The PDK used here is IHP SG13G2 with a modified .lib file: the timing, capacitance and power values were changed, while the .lef, .gds and wire RC files are unchanged. All results below are for the modified .lib, and differ from what the original PDK gives.

[config.mk]
export PLATFORM = ihp-sg13g2
export DESIGN_NAME = snn_stream_loader
export DESIGN_NICKNAME = d
export VERILOG_FILES = /design/src/rtl/snn_stream_loader.sv
export SDC_FILE = /design/constraint.sdc
export NUM_CORES = 1
export LEC_CHECK = 0
export ABC_AREA = 1
export BUFFER_PORTS_ARGS = -buffer_cell sg13g2_buf_2
export CORE_UTILIZATION = 61
export DETAILED_ROUTE_END_ITERATION = 16
export LIB_FILES = /design/modified/sg13g2_stdcell_typ_1p20V_25C.lib
export PLACE_DENSITY_LB_ADDON = 0.05
export SETUP_SLACK_MARGIN = 0.02
export SYNTH_ARGS = -nofsm -noshare
export SYNTH_HDL_FRONTEND = slang
export SYNTH_SLANG_ARGS = --single-unit
[constraint.sdc]
create_clock -name i_clk -period 3.1 [get_ports i_clk]
set_input_delay 0.155 -clock i_clk [delete_from_list [all_inputs] [get_ports i_clk]]
set_output_delay 0.155 -clock i_clk [all_outputs]
set_load 0.05 [all_outputs]
[src/rtl/snn_stream_loader.sv]
// Host-side byte-serial loader for the SNN core: streams weights and inputs MSB-first,
// runs execute for a programmed cycle count and accumulates lagged per-output spike counts.
module snn_stream_loader #(
   parameter int INPUTS  = 16,
   parameter int WEIGHTS = 384,
   parameter int OUTPUTS = 8,
   parameter int EXEC_W  = 10,
   parameter int COUNT_W = 8
) (
   input  logic                       i_clk,
   input  logic                       i_reset,
   input  logic                       i_start,
   input  logic                       i_load_weights,
   input  logic [WEIGHTS-1:0]         i_weights_vec,
   input  logic [INPUTS-1:0]          i_inputs_vec,
   input  logic [EXEC_W-1:0]          i_exec_cycles,
   output logic [7:0]                 o_data_out,
   output logic                       o_input_weights,
   output logic                       o_execute,
   input  logic [OUTPUTS-1:0]         i_spikes_in,
   output logic                       o_busy,
   output logic                       o_done,
   output logic [OUTPUTS*COUNT_W-1:0] o_spike_count
);

   localparam int NW    = WEIGHTS / 8;
   localparam int NI    = INPUTS / 8;
   localparam int NMAX  = (NW > NI) ? NW : NI;
   localparam int IDX_W = $clog2(NMAX + 1);

   typedef enum logic [2:0] {
      S_IDLE, S_LOAD_W, S_LOAD_I, S_EXEC, S_DRAIN, S_DONE
   } state_t;

   state_t                            r_state, w_state_nxt;
   logic [WEIGHTS-1:0]                r_wsh, w_wsh_nxt;
   logic [INPUTS-1:0]                 r_ish, w_ish_nxt;
   logic [IDX_W-1:0]                  r_idx, w_idx_nxt;
   logic [EXEC_W-1:0]                 r_ecnt, w_ecnt_nxt;
   logic [7:0]                        r_data, w_data_nxt;
   logic                              r_iw, w_iw_nxt;
   logic                              r_exec, w_exec_nxt;
   logic                              r_exec_d;
   logic                              r_busy, w_busy_nxt;
   logic                              r_done, w_done_nxt;
   logic                              w_clr;
   logic [OUTPUTS-1:0][COUNT_W-1:0]   r_cnt;

   always_comb begin
      w_state_nxt = r_state;
      w_wsh_nxt   = r_wsh;
      w_ish_nxt   = r_ish;
      w_idx_nxt   = r_idx;
      w_ecnt_nxt  = r_ecnt;
      w_data_nxt  = 8'h00;
      w_iw_nxt    = 1'b0;
      w_exec_nxt  = 1'b0;
      w_busy_nxt  = r_busy;
      w_done_nxt  = 1'b0;
      w_clr       = 1'b0;
      case (r_state)
         S_IDLE: begin
            // The cycle showing done still belongs to the previous run, so start is ignored there.
            if (i_start && !r_done) begin
               w_clr      = 1'b1;
               w_busy_nxt = 1'b1;
               w_ecnt_nxt = i_exec_cycles;
               w_idx_nxt  = IDX_W'(1);
               if (i_load_weights) begin
                  w_state_nxt = S_LOAD_W;
                  w_data_nxt  = i_weights_vec[WEIGHTS-1 -: 8];
                  w_iw_nxt    = 1'b1;
                  w_wsh_nxt   = i_weights_vec << 8;
                  w_ish_nxt   = i_inputs_vec;
               end else begin
                  w_state_nxt = S_LOAD_I;
                  w_data_nxt  = i_inputs_vec[INPUTS-1 -: 8];
                  w_ish_nxt   = i_inputs_vec << 8;
               end
            end
         end
         S_LOAD_W: begin
            if (r_idx < IDX_W'(NW)) begin
               w_data_nxt = r_wsh[WEIGHTS-1 -: 8];
               w_iw_nxt   = 1'b1;
               w_wsh_nxt  = r_wsh << 8;
               w_idx_nxt  = r_idx + IDX_W'(1);
            end else begin
               w_state_nxt = S_LOAD_I;
               w_data_nxt  = r_ish[INPUTS-1 -: 8];
               w_ish_nxt   = r_ish << 8;
               w_idx_nxt   = IDX_W'(1);
            end
         end
         S_LOAD_I: begin
            if (r_idx < IDX_W'(NI)) begin
               w_data_nxt = r_ish[INPUTS-1 -: 8];
               w_ish_nxt  = r_ish << 8;
               w_idx_nxt  = r_idx + IDX_W'(1);
            end else if (r_ecnt != '0) begin
               w_state_nxt = S_EXEC;
               w_exec_nxt  = 1'b1;
               w_ecnt_nxt  = r_ecnt - EXEC_W'(1);
            end else begin
               w_state_nxt = S_DONE;
            end
         end
         S_EXEC: begin
            if (r_ecnt != '0) begin
               w_exec_nxt = 1'b1;
               w_ecnt_nxt = r_ecnt - EXEC_W'(1);
            end else begin
               w_state_nxt = S_DRAIN;
            end
         end
         S_DRAIN, S_DONE: begin
            w_state_nxt = S_IDLE;
            w_busy_nxt  = 1'b0;
            w_done_nxt  = 1'b1;
         end
         default: w_state_nxt = S_IDLE;
      endcase
   end

   always_ff @(posedge i_clk) begin
      if (i_reset) begin
         r_state  <= S_IDLE;
         r_wsh    <= '0;
         r_ish    <= '0;
         r_idx    <= '0;
         r_ecnt   <= '0;
         r_data   <= 8'h00;
         r_iw     <= 1'b0;
         r_exec   <= 1'b0;
         r_exec_d <= 1'b0;
         r_busy   <= 1'b0;
         r_done   <= 1'b0;
      end else begin
         r_state  <= w_state_nxt;
         r_wsh    <= w_wsh_nxt;
         r_ish    <= w_ish_nxt;
         r_idx    <= w_idx_nxt;
         r_ecnt   <= w_ecnt_nxt;
         r_data   <= w_data_nxt;
         r_iw     <= w_iw_nxt;
         r_exec   <= w_exec_nxt;
         r_exec_d <= r_exec;
         r_busy   <= w_busy_nxt;
         r_done   <= w_done_nxt;
      end
   end

   // The core's spike outputs reflect the previous execute cycle, hence the delayed enable.
   always_ff @(posedge i_clk) begin
      if (i_reset || w_clr) begin
         r_cnt <= '0;
      end else if (r_exec_d) begin
         for (int k = 0; k < OUTPUTS; k++) begin
            if (i_spikes_in[k] && (r_cnt[k] != {COUNT_W{1'b1}}))
               r_cnt[k] <= r_cnt[k] + COUNT_W'(1);
         end
      end
   end

   assign o_data_out      = r_data;
   assign o_input_weights = r_iw;
   assign o_execute       = r_exec;
   assign o_busy          = r_busy;
   assign o_done          = r_done;
   assign o_spike_count   = r_cnt;

endmodule

[ihp-sg13g2_excerpts/config.mk]
# From ihp-sg13g2/config.mk (excerpt)
# A value set with ?= is a default, which the design's own settings replace.
export DONT_USE_CELLS += \
sg13g2_lgcp_1 \
sg13g2_sighold \
sg13g2_slgcp_1 \
sg13g2_dfrbp_2
export MIN_ROUTING_LAYER    ?= Metal2
export MAX_ROUTING_LAYER    ?= Metal5
[ihp-sg13g2_excerpts/tech.lef]
# From ihp-sg13g2/lef/sg13g2_tech.lef (excerpt)
LAYER Metal1
  TYPE ROUTING ;
  DIRECTION HORIZONTAL ;
  PITCH 0.42 ;
  WIDTH 0.16 ;
END Metal1
LAYER Metal2
  TYPE ROUTING ;
  DIRECTION VERTICAL ;
  PITCH 0.48 ;
  WIDTH 0.20 ;
END Metal2
LAYER Metal3
  TYPE ROUTING ;
  DIRECTION HORIZONTAL ;
  PITCH 0.42 ;
  WIDTH 0.20 ;
END Metal3
LAYER Metal4
  TYPE ROUTING ;
  DIRECTION VERTICAL ;
  PITCH 0.48 ;
  WIDTH 0.20 ;
END Metal4
LAYER Metal5
  TYPE ROUTING ;
  DIRECTION HORIZONTAL ;
  PITCH 0.42 ;
  WIDTH 0.20 ;
END Metal5
# From ihp-sg13g2/lef/sg13g2_stdcell.lef (excerpt)
SITE CoreSite
  CLASS CORE ;
  SIZE 0.48 BY 3.78 ;
END CoreSite
[ihp-sg13g2_excerpts/setRC.tcl]
# From ihp-sg13g2/setRC.tcl (excerpt)
# kohm/um and pF/um, for estimates until the routed wires are extracted.
set_layer_rc -layer Metal2 -resistance 2.53519E-03 -capacitance 1.69121E-04
set_layer_rc -layer Metal3 -resistance 1.54329E-03 -capacitance 1.82832E-04
set_layer_rc -layer Metal4 -resistance 6.31424E-04 -capacitance 1.66454E-04
set_layer_rc -layer Metal5 -resistance 6.84051E-04 -capacitance 8.57431E-05
set_wire_rc -signal -resistance 2.07259E-03 -capacitance 1.73072E-04
set_wire_rc -clock -resistance 2.48603E-03 -capacitance 1.44812E-04
[ihp-sg13g2_excerpts/modified/cells.lib]
/* modified .lib: these are not the original PDK's values */
/* Excerpt of the modified library that the flow read. Cells: for some kinds of gate, the type with
   the most total area after synthesis of the first run. It also covers part of the worst setup path
   after layout of the first run. Delay tables are given for some arcs of that path, cut to the rows
   and columns near its slews and loads. The other tables are samples, cut to their first index
   points. Everything else is left out. */
/* /design/modified/sg13g2_stdcell_typ_1p20V_25C.lib (modified) */
library (sg13g2_stdcell_typ_1p20V_25C) {
  delay_model : table_lookup;
  capacitive_load_unit (1,pf);
  leakage_power_unit : "1pW";
  time_unit : "1ns";
  voltage_unit : "1V";
  input_threshold_pct_fall : 50;
  input_threshold_pct_rise : 50;
  nom_voltage : 1.2;
  output_threshold_pct_fall : 50;
  output_threshold_pct_rise : 50;
  slew_lower_threshold_pct_fall : 20;
  slew_lower_threshold_pct_rise : 20;
  slew_upper_threshold_pct_fall : 80;
  slew_upper_threshold_pct_rise : 80;
  power_lut_template (POWER_7x7ds1) {
    variable_1 : input_transition_time;
    variable_2 : total_output_net_capacitance;
  }
  lu_table_template (TIMING_DELAY_7x7ds1) {
    variable_1 : input_net_transition;
    variable_2 : total_output_net_capacitance;
  }
  power_lut_template (passive_POWER_7x1ds1) {
    variable_1 : input_transition_time;
  }
  cell (sg13g2_a21oi_1) {
    area : 9.072;
    cell_leakage_power : 74.41;
    pin (Y) {
      direction : "output";
      function : "!((A1*A2)+B1)";
      timing () {
        related_pin : "A2";
        timing_sense : negative_unate;
        timing_type : combinational;
        cell_fall (TIMING_DELAY_7x7ds1) {
          index_1 ("0.0966, 0.174, 0.3294");
          index_2 ("0.001, 0.0234, 0.039");
          values ( \
            "0.0739757, 0.179095, 0.244926", \
            "0.093285, 0.212081, 0.280563", \
            "0.120142, 0.266482, 0.342919" \
          );
        }
      }
      internal_power () {
        related_pin : "B1";
        rise_power (POWER_7x7ds1) {
          index_1 ("0.0186, 0.0966");
          index_2 ("0.001, 0.0234, 0.039");
          values ( \
            "0.00293236, 0.00351742, 0.00346345", \
            "0.00285463, 0.00319201, 0.00325482" \
          );
        }
      }
    }
    pin (A1) {
      direction : "input";
      capacitance : 0.00325503;
      rise_capacitance : 0.00322479;
      fall_capacitance : 0.00328527;
    }
    pin (A2) {
      direction : "input";
      capacitance : 0.00329345;
      rise_capacitance : 0.00334349;
      fall_capacitance : 0.00324341;
    }
    pin (B1) {
      direction : "input";
      capacitance : 0.00310855;
      rise_capacitance : 0.0031847;
      fall_capacitance : 0.00303241;
    }
  }
  cell (sg13g2_and2_1) {
    area : 9.072;
    cell_leakage_power : 89.4465;
    pin (X) {
      direction : "output";
      function : "(A*B)";
      timing () {
        related_pin : "A";
        timing_sense : positive_unate;
        timing_type : combinational;
        cell_rise (TIMING_DELAY_7x7ds1) {
          index_1 ("0.0186, 0.0966");
          index_2 ("0.001, 0.0234, 0.039");
          values ( \
            "0.0576788, 0.117521, 0.155543", \
            "0.0856839, 0.146373, 0.184329" \
          );
        }
      }
    }
    pin (A) {
      direction : "input";
      capacitance : 0.00330533;
      rise_capacitance : 0.00330768;
      fall_capacitance : 0.00330296;
    }
    pin (B) {
      direction : "input";
      capacitance : 0.00329696;
      rise_capacitance : 0.00336635;
      fall_capacitance : 0.00322756;
    }
  }
  cell (sg13g2_buf_1) {
    area : 7.2576;
    cell_leakage_power : 115.833;
    pin (X) {
      direction : "output";
      function : "A";
      timing () {
        related_pin : "A";
        timing_sense : positive_unate;
        timing_type : combinational;
        cell_rise (TIMING_DELAY_7x7ds1) {
          index_1 ("0.0186, 0.0966, 0.174, 0.3294, 0.6408");
          index_2 ("0.0234, 0.039, 0.0648");
          values ( \
            "0.0945583, 0.130291, 0.189272", \
            "0.122367, 0.158157, 0.217046", \
            "0.140039, 0.175761, 0.234749", \
            "0.166217, 0.201873, 0.260594", \
            "0.204187, 0.239536, 0.298182" \
          );
        }
      }
    }
    pin (A) {
      direction : "input";
      capacitance : 0.00303294;
      rise_capacitance : 0.00307226;
      fall_capacitance : 0.00299363;
    }
  }
  cell (sg13g2_dfrbpq_1) {
    area : 48.9888;
    cell_leakage_power : 515.621;
    pin (Q) {
      direction : "output";
      function : "IQ";
      timing () {
        related_pin : "CLK";
        timing_sense : non_unate;
        timing_type : rising_edge;
        cell_rise (TIMING_DELAY_7x7ds1) {
          index_1 ("0.0186, 0.0966, 0.174");
          index_2 ("0.0234, 0.039, 0.0648");
          values ( \
            "0.15952, 0.190708, 0.242454", \
            "0.186985, 0.218256, 0.269745", \
            "0.20538, 0.236643, 0.288124" \
          );
        }
      }
    }
    pin (CLK) {
      direction : "input";
      capacitance : 0.00276968;
      rise_capacitance : 0.00296935;
      fall_capacitance : 0.00253673;
      internal_power () {
        rise_power (passive_POWER_7x1ds1) {
          index_1 ("0.0186, 0.0966");
          values ( \
            "0.0165702, 0.0159907" \
          );
        }
      }
    }
    pin (D) {
      direction : "input";
      capacitance : 0.00141962;
      rise_capacitance : 0.00140953;
      fall_capacitance : 0.00142972;
    }
    pin (RESET_B) {
      direction : "input";
      capacitance : 0.00508666;
      rise_capacitance : 0.00509659;
      fall_capacitance : 0.00507838;
    }
    ff (IQ,IQN) {
      clear : "RESET_B'";
      clocked_on : "CLK";
      next_state : "D";
    }
  }
  cell (sg13g2_inv_1) {
    area : 5.4432;
    cell_leakage_power : 49.1425;
    pin (Y) {
      direction : "output";
      function : "!(A)";
      timing () {
        related_pin : "A";
        timing_sense : negative_unate;
        timing_type : combinational;
        cell_rise (TIMING_DELAY_7x7ds1) {
          index_1 ("0.0186, 0.0966");
          index_2 ("0.001, 0.0234");
          values ( \
            "0.0158348, 0.0653706", \
            "0.0306717, 0.0980818" \
          );
        }
      }
    }
    pin (A) {
      direction : "input";
      capacitance : 0.0031542;
      rise_capacitance : 0.00321112;
      fall_capacitance : 0.00309728;
    }
  }
  cell (sg13g2_mux2_1) {
    area : 18.144;
    cell_leakage_power : 152.73;
    pin (X) {
      direction : "output";
      function : "(!S*A0)+(S*A1)";
      timing () {
        related_pin : "A0";
        timing_sense : positive_unate;
        timing_type : combinational;
        cell_rise (TIMING_DELAY_7x7ds1) {
          index_1 ("0.0186, 0.0966");
          index_2 ("0.001, 0.0234");
          values ( \
            "0.0816506, 0.154637", \
            "0.118354, 0.191684" \
          );
        }
      }
    }
    pin (A0) {
      direction : "input";
      capacitance : 0.0030308;
      rise_capacitance : 0.00307708;
      fall_capacitance : 0.00298451;
    }
    pin (A1) {
      direction : "input";
      capacitance : 0.00314422;
      rise_capacitance : 0.00319032;
      fall_capacitance : 0.00309813;
    }
    pin (S) {
      direction : "input";
      capacitance : 0.00550484;
      rise_capacitance : 0.00555528;
      fall_capacitance : 0.00545439;
    }
  }
  cell (sg13g2_nand2_1) {
    area : 7.2576;
    cell_leakage_power : 51.9972;
    pin (Y) {
      direction : "output";
      function : "!(A*B)";
      timing () {
        related_pin : "A";
        timing_sense : negative_unate;
        timing_type : combinational;
        cell_rise (TIMING_DELAY_7x7ds1) {
          index_1 ("0.0186, 0.0966, 0.174");
          index_2 ("0.039, 0.0648");
          values ( \
            "0.114484, 0.17725", \
            "0.153376, 0.216572", \
            "0.187822, 0.253412" \
          );
        }
      }
    }
    pin (A) {
      direction : "input";
      capacitance : 0.00389601;
      rise_capacitance : 0.00395231;
      fall_capacitance : 0.0038397;
    }
    pin (B) {
      direction : "input";
      capacitance : 0.00402046;
      rise_capacitance : 0.00417964;
      fall_capacitance : 0.00386127;
    }
  }
  cell (sg13g2_nor2b_1) {
    area : 9.072;
    cell_leakage_power : 126.35;
    pin (Y) {
      direction : "output";
      function : "!(A+!B_N)";
      timing () {
        related_pin : "A";
        timing_sense : negative_unate;
        timing_type : combinational;
        cell_fall (TIMING_DELAY_7x7ds1) {
          index_1 ("0.0966, 0.174, 0.3294");
          index_2 ("0.001, 0.0234");
          values ( \
            "0.0400637, 0.111403", \
            "0.0506676, 0.14336", \
            "0.0639461, 0.191161" \
          );
        }
      }
    }
    pin (A) {
      direction : "input";
      capacitance : 0.003362;
      rise_capacitance : 0.00344699;
      fall_capacitance : 0.00327702;
    }
    pin (B_N) {
      direction : "input";
      capacitance : 0.00260582;
      rise_capacitance : 0.00264055;
      fall_capacitance : 0.0025711;
    }
  }
  cell (sg13g2_o21ai_1) {
    area : 9.072;
    cell_leakage_power : 65.8528;
    pin (Y) {
      direction : "output";
      function : "!((A1+A2)*B1)";
      timing () {
        related_pin : "A1";
        timing_sense : negative_unate;
        timing_type : combinational;
        cell_rise (TIMING_DELAY_7x7ds1) {
          index_1 ("0.0186, 0.0966, 0.174");
          index_2 ("0.001, 0.0234");
          values ( \
            "0.0534732, 0.178902", \
            "0.0762786, 0.204826", \
            "0.0911072, 0.227012" \
          );
        }
      }
      internal_power () {
        related_pin : "B1";
        rise_power (POWER_7x7ds1) {
          index_1 ("0.0186, 0.0966, 0.174");
          index_2 ("0.001, 0.0234");
          values ( \
            "0.00257195, 0.00335189", \
            "0.00233903, 0.00299344", \
            "0.00256422, 0.00277375" \
          );
        }
      }
    }
    pin (A1) {
      direction : "input";
      capacitance : 0.00465274;
      rise_capacitance : 0.00478057;
      fall_capacitance : 0.00452491;
    }
    pin (A2) {
      direction : "input";
      capacitance : 0.00461003;
      rise_capacitance : 0.00486801;
      fall_capacitance : 0.00435205;
    }
    pin (B1) {
      direction : "input";
      capacitance : 0.00442929;
      rise_capacitance : 0.00455348;
      fall_capacitance : 0.0043051;
    }
  }
  cell (sg13g2_tiehi) {
    area : 7.2576;
    cell_leakage_power : 27.2911;
    pin (L_HI) {
      direction : "output";
      function : "1";
    }
  }
}
The following results are with the modified .lib, not the original.
Cells and area after synthesis of the first run, for the excerpt's cell types
Instances and area: dfrbpq_1 (count 488, total area 23906.5 um2); a21oi_1 (count 826, total area 7493.5 um2); o21ai_1 (count 425, total area 3855.6 um2); nor2b_1 (count 389, total area 3529.0 um2); buf_1 (count 128, total area 929.0 um2); nand2_1 (count 123, total area 892.7 um2); inv_1 (count 94, total area 511.7 um2); mux2_1 (count 4, total area 72.6 um2); and2_1 (count 3, total area 27.2 um2); tiehi (count 1, total area 7.3 um2); types not in the excerpt (22) (count 326, total area 3998.3 um2); total (count 2807, total area 45223.3 um2).

Slew, load and delay along the final worst setup path of the first run
Extracted parasitics: loads include the wires, and delays are computed at the effective capacitance, not at the whole load.

Path kind: flip-flop to flip-flop. Launch clock arrival: 0.3622 ns.

Arc by arc: dfrbpq_1 (pins CLK to Q, transitions rise to rise, wire delay to the input 0.0000 ns, input slew 0.0200 ns, output load 0.0372 pF, cell delay 0.1874 ns, arrival at the output 0.5496 ns); nor2_2 (pins B to Y, transitions rise to fall, wire delay to the input 0.0003 ns, input slew 0.1121 ns, output load 0.0193 pF, cell delay 0.0770 ns, arrival at the output 0.6269 ns); nand2_1 (pins A to Y, transitions fall to rise, wire delay to the input 0.0001 ns, input slew 0.0536 ns, output load 0.0475 pF, cell delay 0.1519 ns, arrival at the output 0.7789 ns); buf_1 (pins A to X, transitions rise to rise, wire delay to the input 0.0009 ns, input slew 0.1783 ns, output load 0.0362 pF, cell delay 0.1700 ns, arrival at the output 0.9498 ns); buf_1 (pins A to X, transitions rise to rise, wire delay to the input 0.0004 ns, input slew 0.1260 ns, output load 0.0261 pF, cell delay 0.1350 ns, arrival at the output 1.0852 ns); buf_1 (pins A to X, transitions rise to rise, wire delay to the input 0.0004 ns, input slew 0.0924 ns, output load 0.0509 pF, cell delay 0.1829 ns, arrival at the output 1.2684 ns); buf_1 (pins A to X, transitions rise to rise, wire delay to the input 0.0017 ns, input slew 0.1737 ns, output load 0.0272 pF, cell delay 0.1484 ns, arrival at the output 1.4186 ns); buf_1 (pins A to X, transitions rise to rise, wire delay to the input 0.0002 ns, input slew 0.0964 ns, output load 0.0300 pF, cell delay 0.1372 ns, arrival at the output 1.5560 ns); buf_1 (pins A to X, transitions rise to rise, wire delay to the input 0.0003 ns, input slew 0.1051 ns, output load 0.0265 pF, cell delay 0.1312 ns, arrival at the output 1.6876 ns); buf_1 (pins A to X, transitions rise to rise, wire delay to the input 0.0002 ns, input slew 0.0936 ns, output load 0.0259 pF, cell delay 0.1269 ns, arrival at the output 1.8147 ns); buf_1 (pins A to X, transitions rise to rise, wire delay to the input 0.0002 ns, input slew 0.0917 ns, output load 0.0406 pF, cell delay 0.1597 ns, arrival at the output 1.9747 ns); buf_1 (pins A to X, transitions rise to rise, wire delay to the input 0.0003 ns, input slew 0.1397 ns, output load 0.0307 pF, cell delay 0.1489 ns, arrival at the output 2.1239 ns); nor2b_1 (pins A to Y, transitions rise to fall, wire delay to the input 0.0001 ns, input slew 0.1077 ns, output load 0.0120 pF, cell delay 0.0778 ns, arrival at the output 2.2018 ns); a21oi_1 (pins B1 to Y, transitions fall to rise, wire delay to the input 0.0003 ns, input slew 0.0558 ns, output load 0.0111 pF, cell delay 0.1214 ns, arrival at the output 2.3235 ns); a21oi_1 (pins A2 to Y, transitions rise to fall, wire delay to the input 0.0003 ns, input slew 0.1210 ns, output load 0.0021 pF, cell delay 0.0852 ns, arrival at the output 2.4090 ns).

Data arrival time: 2.4090 ns. Required time: 3.3772 ns. Setup slack: 0.9682 ns.

The following results are with the modified .lib, not the original.
==> run_results.csv, run 1 <==
group,metric,value,unit
status,outcome,"finished, violations left",
status,violations,"max-fanout violations",
sta,grt_setup_unrepaired,"no",
power_and_ir_drop,switching_share,0.2295,
finish,layout-drive-gt1-share,0.1432,
global_routing,antenna_found_initial,0,
yosys,syn_inst,2807,
clock_tree,cts-root-buf,"buf_8",
setup_path,crit_type,"reg -> reg",
clock_tree,cts_sinks,488,
finish,final_util,0.8528,
finish,nets,4745,
global_routing,grt_overflow,0,
floorplan,die-area,0.09442,mm^2
run,drv_cap,0,
power_and_ir_drop,switchingPower,0.007124,W
sta,fin_crit,2.132,ns
global_routing,grt_pass1_wl,191700,um
yosys,synth.area.top_cells,"dfrbpq_1, a21oi_1, o21ai_1",
floorplan,initial_core_util,0.6202,
placed_design,routabilityCongestion,0.5946,
setup_path,start_kind,"register",
finish,syn2layout_area_growth,37.49,%
sta,timing.fmax,469.1,MHz
routing,wl_metal3,49730,um
power_and_ir_drop,p_int,0.02392,W
sta,setup_ws,0.9682,ns
clock_tree,htreeDepth,4,
setup_path,worstPathRequired,3.38,ns
power_and_ir_drop,p_leak,974.5,nW
sta,drv_fanout,1,
global_routing,grt_pass1_vias,25839,
global_routing,track_usage,0.1738,
clock_tree,cts_buffers,78,
power_and_ir_drop,irDropWorstVdd,10.85,mV
clock_tree,clock_latency,0.37,ns
sta,tightest_slew,0.5997,ns
routing,firstDrtPassIters,5,
floorplan,row_count,71,
power_and_ir_drop,pwr-share-seq,0.578,
power_and_ir_drop,power.density,499.3,mW/mm^2
routing,wl_metal2,64910,um
yosys,syn_avg_cell_area,16.11,um^2
routing,wl_per_cell,30.01,um
floorplan,coreArea,0.07291,mm^2
setup_path,path_max_fanout,8,
yosys,synth_cell_types,32,
finish,regArea,0.02391,mm^2
finish,n_antenna_cell,0,
routing,vias,27001,
sta,setup_viol,0,
worst_hold_path,hold_path.class,"in -> reg",
yosys,yosysTopAreaCellShare,0.5286,
sta,tns,0,ns
clock_tree,cts_resized,0,
clock_tree,hold_buffers,344,
power_and_ir_drop,clkPwrFrac,0.189,
power_and_ir_drop,combinationalPowerShare,0.233,
setup_path,cp.arrival,2.41,ns
routing,vias_per_cell,6.244,
yosys,syn_area,0.04522,mm^2
floorplan,dieWidth,307.3,um
sta,skew,0.009379,ns
sta,finalHoldViolCount,0,
sta,max_slew_margin,0.7608,
yosys,yosysTopAreaCell,"dfrbpq_1",
placed_design,dpl.hpwl,83110,um
yosys,yosysWarnings,1,
routing,drt-total-wl,129800,um
routing,drtAntennaViolNets,0,
clock_tree,cts_tree,"built",
floorplan,taps,0,
clock_tree,clkSlewWorstSetupHoldPaths,0.02,ns
sta,report.final.slew_viol_count,0,
finish,multi_input_area,0.01780,mm^2
yosys,ys_ff_latch,488,
placed_design,place.port_buffers,497,
finish,nFillCells,2418,
global_routing,grt_max_degree,17,
setup_path,endpoint_kind,"register",
routing,first_iter_violations,2344,
floorplan,io_pins,498,
floorplan,die_y,307.3,um
routing,metal4WireLength,14860,um
sta,post-route-period-util,0.6877,
clock_tree,cts_setup_buffers,0,
placed_design,dp_slack,1.041,ns
yosys,ys_seq_area_frac,0.5286,
routing,drc,0,
clock_tree,cts_buffer_depth,3,
==> critical path: stages (launching register included) <==
cell	delay, ns
dfrbpq_1	0.19
nor2_2	0.08
nand2_1	0.15
buf_1	0.17
buf_1	0.14
buf_1	0.18
buf_1	0.15
buf_1	0.14
buf_1	0.13
buf_1	0.13
buf_1	0.16
buf_1	0.15
nor2b_1	0.08
a21oi_1	0.12
a21oi_1	0.09
==> cell families (layout without fill, tap and decap cells) <==
kind of cell    count (synthesis)  in the layout  share of synthesized area
flops                         488            488                     0.5286
other cells                     1            488                  0.0001605
simple gates                  695            695                     0.1340
compound gates               1278           1278                     0.2581
mux                             4              4                   0.001605
buf+inv                       341           1371                    0.07751
==> layout make-up <==
| class | instances | share of cell area |
|---|---|---|
| flip-flops and latches | 488 | 0.3845 |
| multi-input cells | 1977 | 0.2864 |
| repair buffers | 1189 | 0.2040 |
| clock buffers | 81 | 0.05874 |
| tie cells | 488 | 0.05696 |
| inverters | 101 | 0.009455 |
==> placed cells by master, fill, tap and decap left out <==
cell type      Yosys  routed
nor2_1            67      67
nand2b_1          12      12
a21o_1             5       5
buf_16             5      80
dfrbpq_1         488     488
nand2_1          123     123
a21oi_2            5       5
inv_2              2       2
nor2b_1          389     389
nand3b_1           7       7
nor2b_2            4       4
nand2_2            6       6
nor3_2             1       1
nor4_1             3       3
inv_1             94      94
a22oi_1           16      16
tiehi              1     488
mux2_1             4       4
buf_8             38       1
a21oi_1          826     826
buf_2             25     500
nand3_1           41      41
dlygate4sd3_1      0     347
and2_1             3       3
inv_8              1       1
o21ai_1          425     425
inv_4              4       4
nand4_1            4       4
a221oi_1           1       1
buf_1            128     342
nor3_1            20      20
nor2_2            15      15
==> Yosys cell counts <==
library cell and count:
nand2b_1 12, inv_8 1, buf_4 44, a21oi_1 826
dfrbpq_1 488, nor3_2 1, a21oi_2 5, nor2b_1 389
nand4_1 4, nand2_2 6, nand2_1 123, nor2_2 15
a221oi_1 1, o21ai_1 425, buf_8 38, buf_16 5
nand3_1 41, nor2b_2 4, a21o_1 5, tiehi 1
buf_2 25, buf_1 128, a22oi_1 16, nor4_1 3
and2_1 3, inv_1 94, nor3_1 20, nand3b_1 7
inv_4 4, nor2_1 67, mux2_1 4, inv_2 2
==> state kept, by name (all words and copies together), names as in the netlist, 3 cells and up <==
signal,cells
r_ish,16
r_ecnt,10
o_data_out,8
r_state,3
r_wsh,376
o_spike_count,64
r_idx,6
==> routing by layer <==
layer,share of wire,vias to the layer above,track usage
Metal1,-,12596,-
Metal5,0.0022,-,0
Metal2,0.50,12591,0.4468
Metal3,0.38,1765,0.2344
Metal4,0.11,49,0.03941
==> power groups by stage <==
stage                     sequential, W  clock, W  combinational [W]
after CTS                        0.0179   0.00580            0.00687
after detailed placement         0.0179         0            0.00653
after global routing             0.0181   0.00609            0.00778
after floorplan                  0.0177         0            0.00585
after global placement           0.0179         0            0.00632
final                            0.0179   0.00586            0.00724
==> path summary, 6_finish.rpt <==
path | from | end | slack [ns] | cells past startpoint
worst min-delay path | i_weights_vec[13] | r_wsh[21] | 0.02 | 3
worst min register to register | o_spike_count[45] | o_spike_count[45] | 0.23 | 2
worst max register to register | r_state[2] | r_wsh[327] | 0.97 | 14
worst max-delay path | r_state[2] | r_wsh[327] | 0.97 | 14
==> through the flow <==
step | cells | cell area [um^2] | hold WS [ns] | power, W
after floorplan | 3294 | 48760 | 0.2129 | 0.02355
after global placement | 3896 | 52860 | 0.2231 | 0.02420
after detailed placement | 3896 | 52860 | 0.2302 | 0.02446
after CTS | 4321 | 62130 | 0.0004741 | 0.03053
after global routing | 4324 | 62180 | 0.001970 | 0.03194
final | 4324 | 62180 | 0.02075 | 0.03105
Note: power is estimated with default switching activity, not from simulation.
==> run 2: changes to the inputs <==
- CORE_UTILIZATION: 61 -> 51
- clock period: 3.1 -> 1.8 ns (I/O delays scaled with it)
The following results are with the modified .lib, not the original.
==> run 2 against run 1 <==
  * The flow still finishes with violations (max-fanout violations)
  * Via count decreased by 10%
  * First-iteration DRC count decreased by 32%
  * Sequential share of layout area about the same
  * Clock-buffer cell count unchanged
  * Final cell count grew 0.32%
  * Die area up 17%
  * Flip-flop and latch count unchanged
  * Total power grew 71%
  * Wire length shrank 14%
  * Clock power is 71% higher
  * Combinational power increased by 69%
  * Largest power group unchanged
==> run_results.csv, run 2 (synthesis results as in run 1) <==
group,metric,value,unit
status,outcome,"finished, violations left",
status,violations,"max-fanout violations",
worst_hold_path,hold_end,"r_wsh[15]",
routing,drt-total-wl,111400,um
placed_design,dpl.hpwl,84170,um
setup_path,path_max_fanout,8,
sta,fin_crit,1.627,ns
global_routing,metal3_usage,0.1894,
floorplan,initial_core_util,0.5162,
setup_path,rr_worst_depth,13,
setup_path,crit_start,"r_state[1]",
power_and_ir_drop,p_leak,1365,nW
floorplan,coreArea,0.08760,mm^2
routing,vias,24206,
setup_path,start_kind,"register",
sta,grt_setup_unrepaired,"no",
setup_path,reg2reg_to,"r_wsh[240]",
placed_design,place.port_buffers,497,
placed_design,placed_cells,3933,
sta,post-route-period-util,0.9038,
finish,nFillCells,4014,
sta,report.final.slew_viol_count,0,
floorplan,taps,0,
floorplan,row_count,78,
sta,tightest_slew,0.3600,ns
clock_tree,cts-root-buf,"buf_16",
clock_tree,cts_sinks,488,
clock_tree,clkSlewWorstSetupHoldPaths,0.02,ns
global_routing,track_usage,0.1285,
routing,first_iter_violations,1602,
routing,drtAntennaViolNets,0,
global_routing,grt_overflow,0,
sta,finalHoldViolCount,0,
sta,tns,0,ns
setup_path,r2r-start,"r_state[1]",
run,drv_cap,0,
finish,n_antenna_cell,0,
floorplan,die_y,332.8,um
sta,holdWs,0.02803,ns
clock_tree,cts_buffers,78,
global_routing,grt-busiest-layer,"Metal2",
setup_path,regToRegSetupSlack,0.17,ns
finish,layout-drive-gt1-share,0.1468,
routing,drc,0,
global_routing,grt_pass1_wl,169900,um
clock_tree,cts_tree,"built",
power_and_ir_drop,irDropWorstVdd,14.52,mV
worst_hold_path,hold_depth,3,
setup_path,worstPathRequired,1.99,ns
global_routing,grtUsagemetal4,0.01266,
finish,final_common_cell,"a21oi_1",
setup_path,endpoint_kind,"register",
worst_hold_path,hold_path.class,"in -> reg",
clock_tree,htreeDepth,4,
finish,syn2layout_area_growth,37.51,%
setup_path,crit_type,"reg -> reg",
finish,final_util,0.7099,
setup_path,cp.arrival,1.82,ns
finish,top_register,"r_wsh",
clock_tree,cts_buffer_depth,3,
finish,final_cells,4338,
finish,nets,4759,
finish,mostFrequentLayoutCells,"a21oi_1, buf_2, dfrbpq_1, tiehi, o21ai_1",
clock_tree,clock_latency,0.28,ns
global_routing,antenna_found_initial,0,
sta,skew,0.008287,ns
power_and_ir_drop,power.density,851.5,mW/mm^2
sta,drv_fanout,1,
sta,timing.fmax,614.7,MHz
floorplan,io_pins,498,
sta,setup_viol,0,
finish,largest_register_ffs,376,
floorplan,die-area,0.1107,mm^2
global_routing,grt_pass1_vias,24521,
worst_hold_path,hp-start,"i_weights_vec[7]",
routing,firstDrtPassIters,5,
floorplan,dieWidth,332.8,um
global_routing,grtUsagemetal2,0.3270,
routing,vias_per_cell,5.580,
routing,wl_per_cell,25.67,um
placed_design,routabilityCongestion,0.5808,
global_routing,grt_max_degree,17,
sta,max_slew_margin,0.8564,
==> run 2: cell count changes in the layout (fill, tap and decap cells not counted) <==
cell	previous run	this run
dlygate4sd3_1	347	324
buf_2	500	513
buf_1	342	361
buf_4	0	1
buf_8	1	4
buf_16	80	81
==> run 2: worst max-delay path, cell delays in order (launching register included) <==
cell and delay, ns:
dfrbpq_1 0.15, inv_4 0.05, nand4_1 0.15, nor2_2 0.21, inv_2 0.07, nor2_2 0.07, nor2_1 0.09, inv_4 0.11
buf_8 0.10, buf_1 0.07, buf_1 0.14, buf_1 0.17, o21ai_1 0.08, a21oi_1 0.07
==> run 2: how the worst max path moves through the flow <==
| stage | endpoint | cells after the start | slack [ns] |
|---|---|---|---|
| finish | r_wsh[240] | 13 | 0.17 |
| global route | r_wsh[240] | 13 | 0.02 |
| CTS | r_wsh[240] | 13 | 0.15 |
| detailed placement | r_wsh[240] | 13 | 0.19 |
| global placement | r_wsh[319] | 10 | 0.32 |
| floorplan | r_wsh[353] | 15 | 0.51 |
==> run 2: layout make-up <==
class                   instances  area, um^2  share of cell area
flip-flops and latches        488       23910              0.3844
repair buffers               1203       12670              0.2038
tie cells                     488        3542             0.05695
inverters                     101       587.9            0.009453
multi-input cells            1977       17800              0.2863
clock buffers                  81        3674             0.05908
==> run 2: power by group <==
part	switching (W)	total [W]	internal (W)
Sequential	0.00146	0.0308	0.0293
Combinational	0.00645	0.0122	0.00573
Clock	0.00365	0.0100	0.00635
==> run 2: stage by stage <==
stage          instance area, um^2  total power (W)  worst slack (ns)
2_1_floorplan                48760          0.04056            0.5084
4_1_cts                      62190          0.05287            0.1531
3_5_place_dp                 53220          0.04241            0.1928
3_3_place_gp                 53220          0.04209            0.3229
5_1_grt                      62190          0.05479           0.02242
6_report                     62190          0.05295            0.1732
==> run 2: per-layer routing <==
layer   wire, um  vias to the layer above  part of all wire
Metal5        34                        -           0.00031
Metal4      6471                       12             0.058
Metal3     45730                      703              0.41
Metal2     59120                    10863              0.53
Metal1         -                    12628                 -
==> run 2: timing repair <==
item | in CTS | in global routing
resized for setup | 0 | 0
hold buffers | 324 | 0
setup buffers | 0 | 0
endpoints found under the hold margin | 327 | 0
==> run 3: changes to the inputs <==
- CORE_MARGIN: unset -> 22
- HOLD_SLACK_MARGIN: unset -> 0.15
- clock period: 1.8 -> 1.47 ns (I/O delays scaled with it)
The following results are with the modified .lib, not the original.
==> run 3 against run 2 <==
  * The flow still finishes with violations (max-fanout violations)
  * Non-clock buffer count is 115 higher
  * Clock power increased by 23%
  * First-iteration DRC count up 11%
  * Die area is 5.5% higher
  * Critical path depth is 3 lower
  * Combinational power grew 29%
  * Worst setup slack worse by 0.061 ns
  * Critical endpoint is now r_wsh[377]
  * Largest cell class unchanged
  * Highest routed layer unchanged
==> run_results.csv, run 3 (synthesis results as in run 1) <==
group,metric,value,unit
finish,layout-drive-gt1-share,0.1592,
routing,wl_per_cell,27.69,um
global_routing,grt_max_degree,17,
clock_tree,cts_buffer_depth,3,
global_routing,grt_pass1_wl,183200,um
finish,final_util,0.7319,
global_routing,grt_pass1_vias,25505,
sta,timing.fmax,736.4,MHz
finish,n_antenna_cell,0,
run,drv_cap,0,
floorplan,initial_core_util,0.5154,
sta,tightest_slew,0.4939,ns
power_and_ir_drop,p_leak,1376,nW
placed_design,dpl.hpwl,86150,um
power_and_ir_drop,power.density,1024,mW/mm^2
setup_path,crit_path_end,"r_wsh[377]",
finish,top_register,"r_wsh",
clock_tree,cts_tree,"built",
floorplan,io_pins,498,
finish,final_common_cell,"a21oi_1",
sta,drv_fanout,1,
floorplan,die_y,341.8,um
floorplan,coreArea,0.08774,mm^2
routing,drtAntennaViolNets,0,
setup_path,endpoint_kind,"register",
routing,first_iter_violations,1771,
setup_path,regToRegSetupSlack,0.11,ns
placed_design,routabilityCongestion,0.5873,
sta,finalHoldViolCount,0,
routing,drc,0,
sta,report.final.slew_viol_count,0,
routing,vias_per_cell,5.743,
setup_path,start_kind,"register",
sta,setup_ws,0.1121,ns
routing,metal4WireLength,9374,um
global_routing,antenna_found_initial,0,
floorplan,row_count,78,
sta,holdWs,0.1967,ns
routing,vias,25575,
setup_path,cp.arrival,1.55,ns
placed_design,place.port_buffers,497,
setup_path,crit_start,"r_state[2]",
sta,fin_crit,1.358,ns
setup_path,path_max_fanout,8,
clock_tree,htreeDepth,4,
worst_hold_path,hold_path.class,"in -> reg",
setup_path,worstPathRequired,1.66,ns
clock_tree,clkSlewWorstSetupHoldPaths,0.02,ns
clock_tree,cts_sinks,488,
routing,drt-total-wl,123300,um
sta,skew,0.008255,ns
setup_path,r2r-start,"r_state[2]",
power_and_ir_drop,irDropWorstVdd,18.42,mV
clock_tree,cts_buffers,78,
clock_tree,clock_latency,0.29,ns
finish,largest_register_ffs,376,
sta,max_slew_margin,0.8030,
global_routing,grt_overflow,0,
sta,setup_viol,0,
placed_design,dp_slack,0.008437,ns
setup_path,crit_type,"reg -> reg",
floorplan,die-area,0.1168,mm^2
status,outcome,"finished, violations left",
setup_path,reg2reg_to,"r_wsh[377]",
sta,post-route-period-util,0.9237,
setup_path,rr_worst_depth,10,
routing,wl_metal2,63650,um
routing,firstDrtPassIters,5,
finish,nets,4874,
clock_tree,cts-root-buf,"buf_16",
status,violations,"max-fanout violations",
finish,final_cells,4453,
floorplan,dieWidth,341.8,um
sta,grt_setup_unrepaired,"no",
global_routing,track_usage,0.1343,
sta,tns,0,ns
placed_design,placed_cells,3940,
routing,wl_metal3,50280,um
floorplan,taps,0,
finish,mostFrequentLayoutCells,"a21oi_1, buf_2, dfrbpq_1, tiehi, o21ai_1",
finish,syn2layout_area_growth,42.01,%
==> run 3: cell count changes in the layout (fill, tap and decap cells not counted) <==
cell,previous run,this run
a21oi_1,826,824
a21oi_2,5,7
buf_1,361,307
buf_2,513,567
buf_4,1,8
buf_8,4,12
dlygate4sd3_1,324,424
nor2_1,67,66
nor2_2,15,16
==> run 3: repair_timing <==
action / in CTS / in global routing
cloned: 0 / 0
endpoints found under the hold margin: 477 / 0
hold buffers: 424 / 0
setup endpoints to repair: 6 / 279
gates resized for setup: 4 / 38
pin swaps: 0 / 7
setup buffers: 0 / 8
==> run 3: layout make-up <==
class / count / area [um^2]
clock buffer: 81 / 3674
fill: 3728 / 23520
inverter: 101 / 587.9
multi-input combinational: 1977 / 17820
sequential: 488 / 23910
tie: 488 / 3542
timing repair buffer: 1318 / 14690
==> run 3: worst min-delay path by stage <==
stage	slack [ns]	startpoint	endpoint	depth (start not counted)
6_report	0.20	i_load_weights	o_input_weights	6
5_1_grt	0.17	i_load_weights	o_input_weights	6
4_1_cts	0.15	i_load_weights	o_input_weights	5
3_5_place_dp	0.23	r_idx[3]	r_idx[3]	2
3_3_place_gp	0.23	r_ecnt[9]	r_ecnt[9]	2
2_1_floorplan	0.17	i_inputs_vec[0]	r_ish[0]	2
==> run 3: worst max-delay path: stages (launching register included) <==
cell	delay [ns]
dfrbpq_1	0.20
nor2_2	0.08
nand2_1	0.06
buf_2	0.14
buf_8	0.10
buf_1	0.11
buf_1	0.14
buf_1	0.14
nor2b_1	0.07
a21oi_1	0.11
a21oi_1	0.11
==> run 3: per-layer routing <==
| layer | track usage | share of wire |
|---|---|---|
| Metal3 | 0.1959 | 0.41 |
| Metal2 | 0.3355 | 0.52 |
| Metal5 | 0 | 0.00015 |
| Metal4 | 0.02292 | 0.076 |
==> run 3: where the power goes <==
group | switching (W) | internal (W) | total [W]
Clock | 0.00451 | 0.00777 | 0.0123
Sequential | 0.00184 | 0.0359 | 0.0377
Combinational | 0.00824 | 0.00751 | 0.0157
==> run 3: stage by stage <==
stage          total power [W]  cell area [um^2]
6_report               0.06576             64220
5_1_grt                0.06791             64220
4_1_cts                0.06521             64070
3_5_place_dp           0.05218             53460
3_3_place_gp           0.05176             53460
2_1_floorplan          0.04967             48760
